### src/rtl/pipe_hazard_ctrl.sv
// Hazard and forwarding controller: tracks in-flight destination tags from EX to WB and
// drives the decode stall and operand forwarding selects. Define PIPE_HAZARD_FORWARDING_EN to enable forwarding.
module pipe_hazard_ctrl #(
  parameter int REG_INDEX_BIT_WIDTH = 4,
  parameter int PIPE_DEPTH          = 3,
  parameter int LOAD_FWD_STAGE      = 2,
  parameter int HARDWIRED_ZERO      = 0,
  localparam int FSEL_W             = $clog2(PIPE_DEPTH + 1)
) (
  input  logic                           clk,
  input  logic                           reset,
  input  logic                           dec_valid,
  input  logic [REG_INDEX_BIT_WIDTH-1:0] dec_src1,
  input  logic [REG_INDEX_BIT_WIDTH-1:0] dec_src2,
  input  logic                           dec_use_src1,
  input  logic                           dec_use_src2,
  input  logic                           dec_wr_reg,
  input  logic [REG_INDEX_BIT_WIDTH-1:0] dec_dest,
  input  logic                           dec_is_load,
  input  logic                           flush,
  output logic                           stall,
  output logic [FSEL_W-1:0]              fwd_sel1,
  output logic [FSEL_W-1:0]              fwd_sel2,
  output logic [PIPE_DEPTH-1:0]          tag_valid,
  output logic [31:0]                    stall_cnt
);

  // Bit/element k-1 of each vector describes back-end stage k (stage 1 = EX).
  logic [PIPE_DEPTH-1:0]                          vld_p;
  logic [PIPE_DEPTH-1:0][REG_INDEX_BIT_WIDTH-1:0] dest_p;
  logic [PIPE_DEPTH-1:0]                          load_p;

  logic [FSEL_W-1:0] sel1, sel2;
  logic              raw_stall;
  logic              ent_vld;

  function automatic logic is_zero_reg(input logic [REG_INDEX_BIT_WIDTH-1:0] idx);
    return (HARDWIRED_ZERO != 0) && (idx == '0);
  endfunction

  // Youngest producer wins: scan from oldest to youngest so the lowest stage overwrites.
  function automatic logic [FSEL_W-1:0] find_producer(
    input logic                                          use_src,
    input logic [REG_INDEX_BIT_WIDTH-1:0]                src,
    input logic [PIPE_DEPTH-1:0]                         vld,
    input logic [PIPE_DEPTH-1:0][REG_INDEX_BIT_WIDTH-1:0] dest
  );
    logic [FSEL_W-1:0] sel;
    sel = '0;
    for (int k = PIPE_DEPTH; k >= 1; k--) begin
      if (use_src && vld[k-1] && (dest[k-1] == src) && !is_zero_reg(src))
        sel = FSEL_W'(k);
    end
    return sel;
  endfunction

`ifdef PIPE_HAZARD_FORWARDING_EN
  function automatic logic load_too_young(
    input logic [FSEL_W-1:0]     sel,
    input logic [PIPE_DEPTH-1:0] load
  );
    logic hit;
    hit = 1'b0;
    for (int k = 1; k <= PIPE_DEPTH; k++) begin
      if ((sel == FSEL_W'(k)) && load[k-1] && (k < LOAD_FWD_STAGE))
        hit = 1'b1;
    end
    return hit;
  endfunction
`endif

  always_comb begin
    sel1 = find_producer(dec_valid && dec_use_src1, dec_src1, vld_p, dest_p);
    sel2 = find_producer(dec_valid && dec_use_src2, dec_src2, vld_p, dest_p);
`ifdef PIPE_HAZARD_FORWARDING_EN
    raw_stall = load_too_young(sel1, load_p) || load_too_young(sel2, load_p);
`else
    raw_stall = (sel1 != '0) || (sel2 != '0);
`endif
    // A redirect kills the decode slot, so there is nothing left to hold.
    stall = raw_stall && !flush;
`ifdef PIPE_HAZARD_FORWARDING_EN
    fwd_sel1 = stall ? '0 : sel1;
    fwd_sel2 = stall ? '0 : sel2;
`else
    fwd_sel1 = '0;
    fwd_sel2 = '0;
`endif
    ent_vld = dec_valid && dec_wr_reg && !flush && !stall && !is_zero_reg(dec_dest);
  end

`ifndef PIPE_HAZARD_FORWARDING_EN
  logic unused_load;
  assign unused_load = ^load_p;
`endif

  assign tag_valid = vld_p;

  // Tag pipe stage boundary: decode -> EX -> ... -> WB, advancing every clock.
  always_ff @(posedge clk) begin
    if (!reset) begin
      vld_p     <= '0;
      stall_cnt <= '0;
    end else begin
      vld_p <= {vld_p[PIPE_DEPTH-2:0], ent_vld};
      if (stall && (stall_cnt != 32'hFFFF_FFFF))
        stall_cnt <= stall_cnt + 32'd1;
    end
  end

  always_ff @(posedge clk) begin
    dest_p <= {dest_p[PIPE_DEPTH-2:0], dec_dest};
    load_p <= {load_p[PIPE_DEPTH-2:0], dec_is_load};
  end

endmodule

### config.mk
export PLATFORM = asap7
export DESIGN_NAME = pipe_hazard_ctrl
export DESIGN_NICKNAME = d
export VERILOG_FILES = /design/src/rtl/pipe_hazard_ctrl.sv
export SDC_FILE = /design/constraint.sdc
export NUM_CORES = 1
export LEC_CHECK = 0
export BUFFER_PORTS_ARGS = -buffer_cell BUFx2_ASAP7_75t_R
export CORE_ASPECT_RATIO = 1.2
export CORE_MARGIN = 0.75
export CORE_UTILIZATION = 55
export CORNER = BC
export DETAILED_ROUTE_END_ITERATION = 16
export MAX_ROUTING_LAYER = M5
export PLACE_DENSITY_LB_ADDON = 0.12
export RECOVER_POWER = 50
export SYNTH_ARGS = -nofsm -noshare
export SYNTH_HDL_FRONTEND = slang
export SYNTH_SLANG_ARGS = --single-unit
### constraint.sdc
# times in ps, capacitances in fF
create_clock -name clk -period 300 [get_ports clk]
set_clock_uncertainty 5 [all_clocks]
set_input_delay 45 -clock clk [delete_from_list [all_inputs] [get_ports clk]]
set_output_delay 45 -clock clk [all_outputs]
set_load 5 [all_outputs]
==> reports/qor.yml <==
status:
  outcome: "complete, no violations"
synth:
  synth_largest_area_cell: "DFFHQNx1"
  yosysSeqAreaShare_pct: 35.6
  synth_xor_area_share_pct: 10.5
  synth_compound_area_share_pct: 14.0
  netlist_instances: 302
  synth-simple-area-share_pct: 30.6
  syn_area_um2: 38.5
  synth_seq_cells: 47
  synth.distinct_cells: 38
  avgSynthCellArea_um2: 0.128
  yosys.area_share.adder_pct: 0
  ys_top_cells_by_area: "DFFHQNx1 36%, XNOR2x2 9.2%, INVx1 5.2%"
  synth_top_area_share_pct: 35.6
  synth_comb_area_leader: "simple AND/OR/NAND/NOR gates"
  ys_warn_count: 1
clock_network:
  cts_tree: "built"
  cts_resized: 0
  clock_latency_ps: 42
  cts.sinks: 47
  clock_path_buffers: 2
  clkSlewWorstSetupHoldPaths_ps: 32
  numCtsBuffers: 5
  cts_root_buffer: "BUFx2"
  htreeDepth: 2
cells_and_area:
  multiInputGateArea_um2: 21.2
  num_antenna_cells: 0
  drive_above_1_share_pct: 33.6
  fin_nets: 376
  syn_to_final_growth_pct: 15.4
  layout_commonest_cell: "BUFx2"
  final_cell_area_um2: 44.4
  fillers: 423
  seqCellArea_um2: 13.7
  final_cell_mix: "63 x BUFx2, 47 x INVx1, 47 x DFFHQNx1"
setup_path:
  cp.arrival_ps: 297
  crit_required_ps: 328
  critical_path_class: "reg -> reg"
  path_cells: "XNOR2x2 > OR5x1 > AOI21x1 > OR4x1 > BUFx6f > AND3x1 > OA211x2"
  slowest_delay_ps: 49
  worst-path-buf-inv: 1
  critPathLaunchType: "register"
  end_kind: "register"
  crit_slowest_cell: "DFFHQNx1"
  cp_top_family: "simple AND/OR/NAND/NOR gates"
  crit_fanout: 46
die:
  core_area_um2: 67.8
  die-area_um2: 97.5
  die_w_um: 9.14
  placementRows: 33
  die_h_um: 10.7
  pin_count: 60
  start_util_pct: 56.8
routing:
  routed_wl_um: 716
  drtIter0Drc: 53
  wl_per_cell_um: 1.69
  vias: 2799
  drt-pass1-iter-count: 2
  drc: 0
  drt-vias-per-instance: 6.62
  postRouteAntennaNets: 0
power_and_ir_drop:
  ir_worst_vdd_v: 0.00258
  power_uw: 420
  pwr_density_cell_nw_per_um2: 9450
  total_leakage_power_uw: 0.0279
grt:
  overflow: 0
  grt_max_degree: 47
  grt_pass1_vias: 2809
  grt_pass1_wl_mm: 1.21
  grt_util_all_layers_pct: 12.2
timing:
  rsz0062_at_grt: "false"
  hold_violations: 0
  slew_violations: 0
  fmax_ghz: 3.72
  finalSetupViolations: 0
  slew-limit-headroom_pct: 59.2
  worst_hold_slack_ps: 6.35
  setup_tns_ps: 0
  period_share_pct: 89.5
  worst_pin_slew_ps: 130
  finalCriticalPeriod_ps: 269
flow_run:
  drv_cap: 0
hold_path:
  min_path_type: "in -> reg"
place:
  gp_congestion: 0.579
  hpwl_um: 536
  dpl_cell_area_um2: 43.4
  place.port_buffers: 54
[where the power goes]
part           leakage, µW  total [µW]  switching, µW  internal, µW
combinational       0.0198        46.2           20.6          25.6
clock             0.000582         135           79.3          55.4
sequential         0.00758         239           3.52           235
[kinds of logic after synthesis]
| kind of cell | after synthesis |
|---|---|
| AND/OR/NAND/NOR | 116 |
| buffers and inverters | 64 |
| AO/OA/AOI/OAI | 49 |
| flip-flops | 47 |
| XOR/XNOR | 25 |
| other | 1 |
[area by class of cell]
| class | count | share of cell area [%] |
|---|---|---|
| clock buffer | 7 | 1.61 |
| clock inverter | 1 | 0.164 |
| tie | 4 | 0.394 |
| multi-input combinational | 190 | 47.8 |
| timing repair buffer | 61 | 10.2 |
| inverter | 47 | 4.63 |
| tap | 66 | 4.33 |
| sequential | 47 | 30.8 |
[what timing repair did]
action                    4_1_cts  5_1_grt
hold endpoints to repair        4        0
hold buffers                    4        0
setup buffers                   0        0
[flip-flops by register name, summed over array words and instances, names as in the netlist]
signal     count
stall_cnt     32
dest_p        12
tag_valid      3
[worst paths after layout]
kind / startpoint / cells after the start / slack (ps) / end
max: dest_p[6]$_DFF_P_ / 7 / 31 / stall_cnt[23]$_SDFFE_PN0P_
min: dec_dest[3] / 2 / 6 / dest_p[3]$_DFF_P_
max reg2reg: dest_p[6]$_DFF_P_ / 7 / 31 / stall_cnt[23]$_SDFFE_PN0P_
min reg2reg: dest_p[4]$_DFF_P_ / 1 / 34 / dest_p[8]$_DFF_P_
[synth_stat cells (all sizes together)]
library cell   n
DFFHQN        47
INV           47
XNOR2         23
AO21          22
AND3          21
OR3           19
BUF           17
NAND2         15
OR4           12
NOR2          10
AND4           8
AOI21          8
OA211          8
AND5           7
OR5            7
AND2           5
NOR3           5
NAND3          4
OA21           3
OR2            3
AOI211         2
OAI21          2
XOR2           2
AO31           1
AOI221         1
OA22           1
OAI22          1
TIELO          1
[routing by layer]
layer / vias to the layer above / global-route usage, % / wire (µm)
M1: 1136 / - / -
M2: 1493 / 18.0 / 260
M3: 134 / 21.2 / 374
M4: 36 / 2.50 / 50
M5: 0 / 3.42 / 30
M6: 0 / - / 0
M7: - / - / 0
[stage by stage]
step	worst slack (ps)	instances	util, %
4_1_cts	32.6	423	65.5
6_report	31.4	423	65.5
3_3_place_gp	38.1	411	63.9
2_1_floorplan	46.0	305	-
3_5_place_dp	36.2	411	63.9
5_1_grt	26.2	423	65.5
Power figures use the tool's default switching activity.
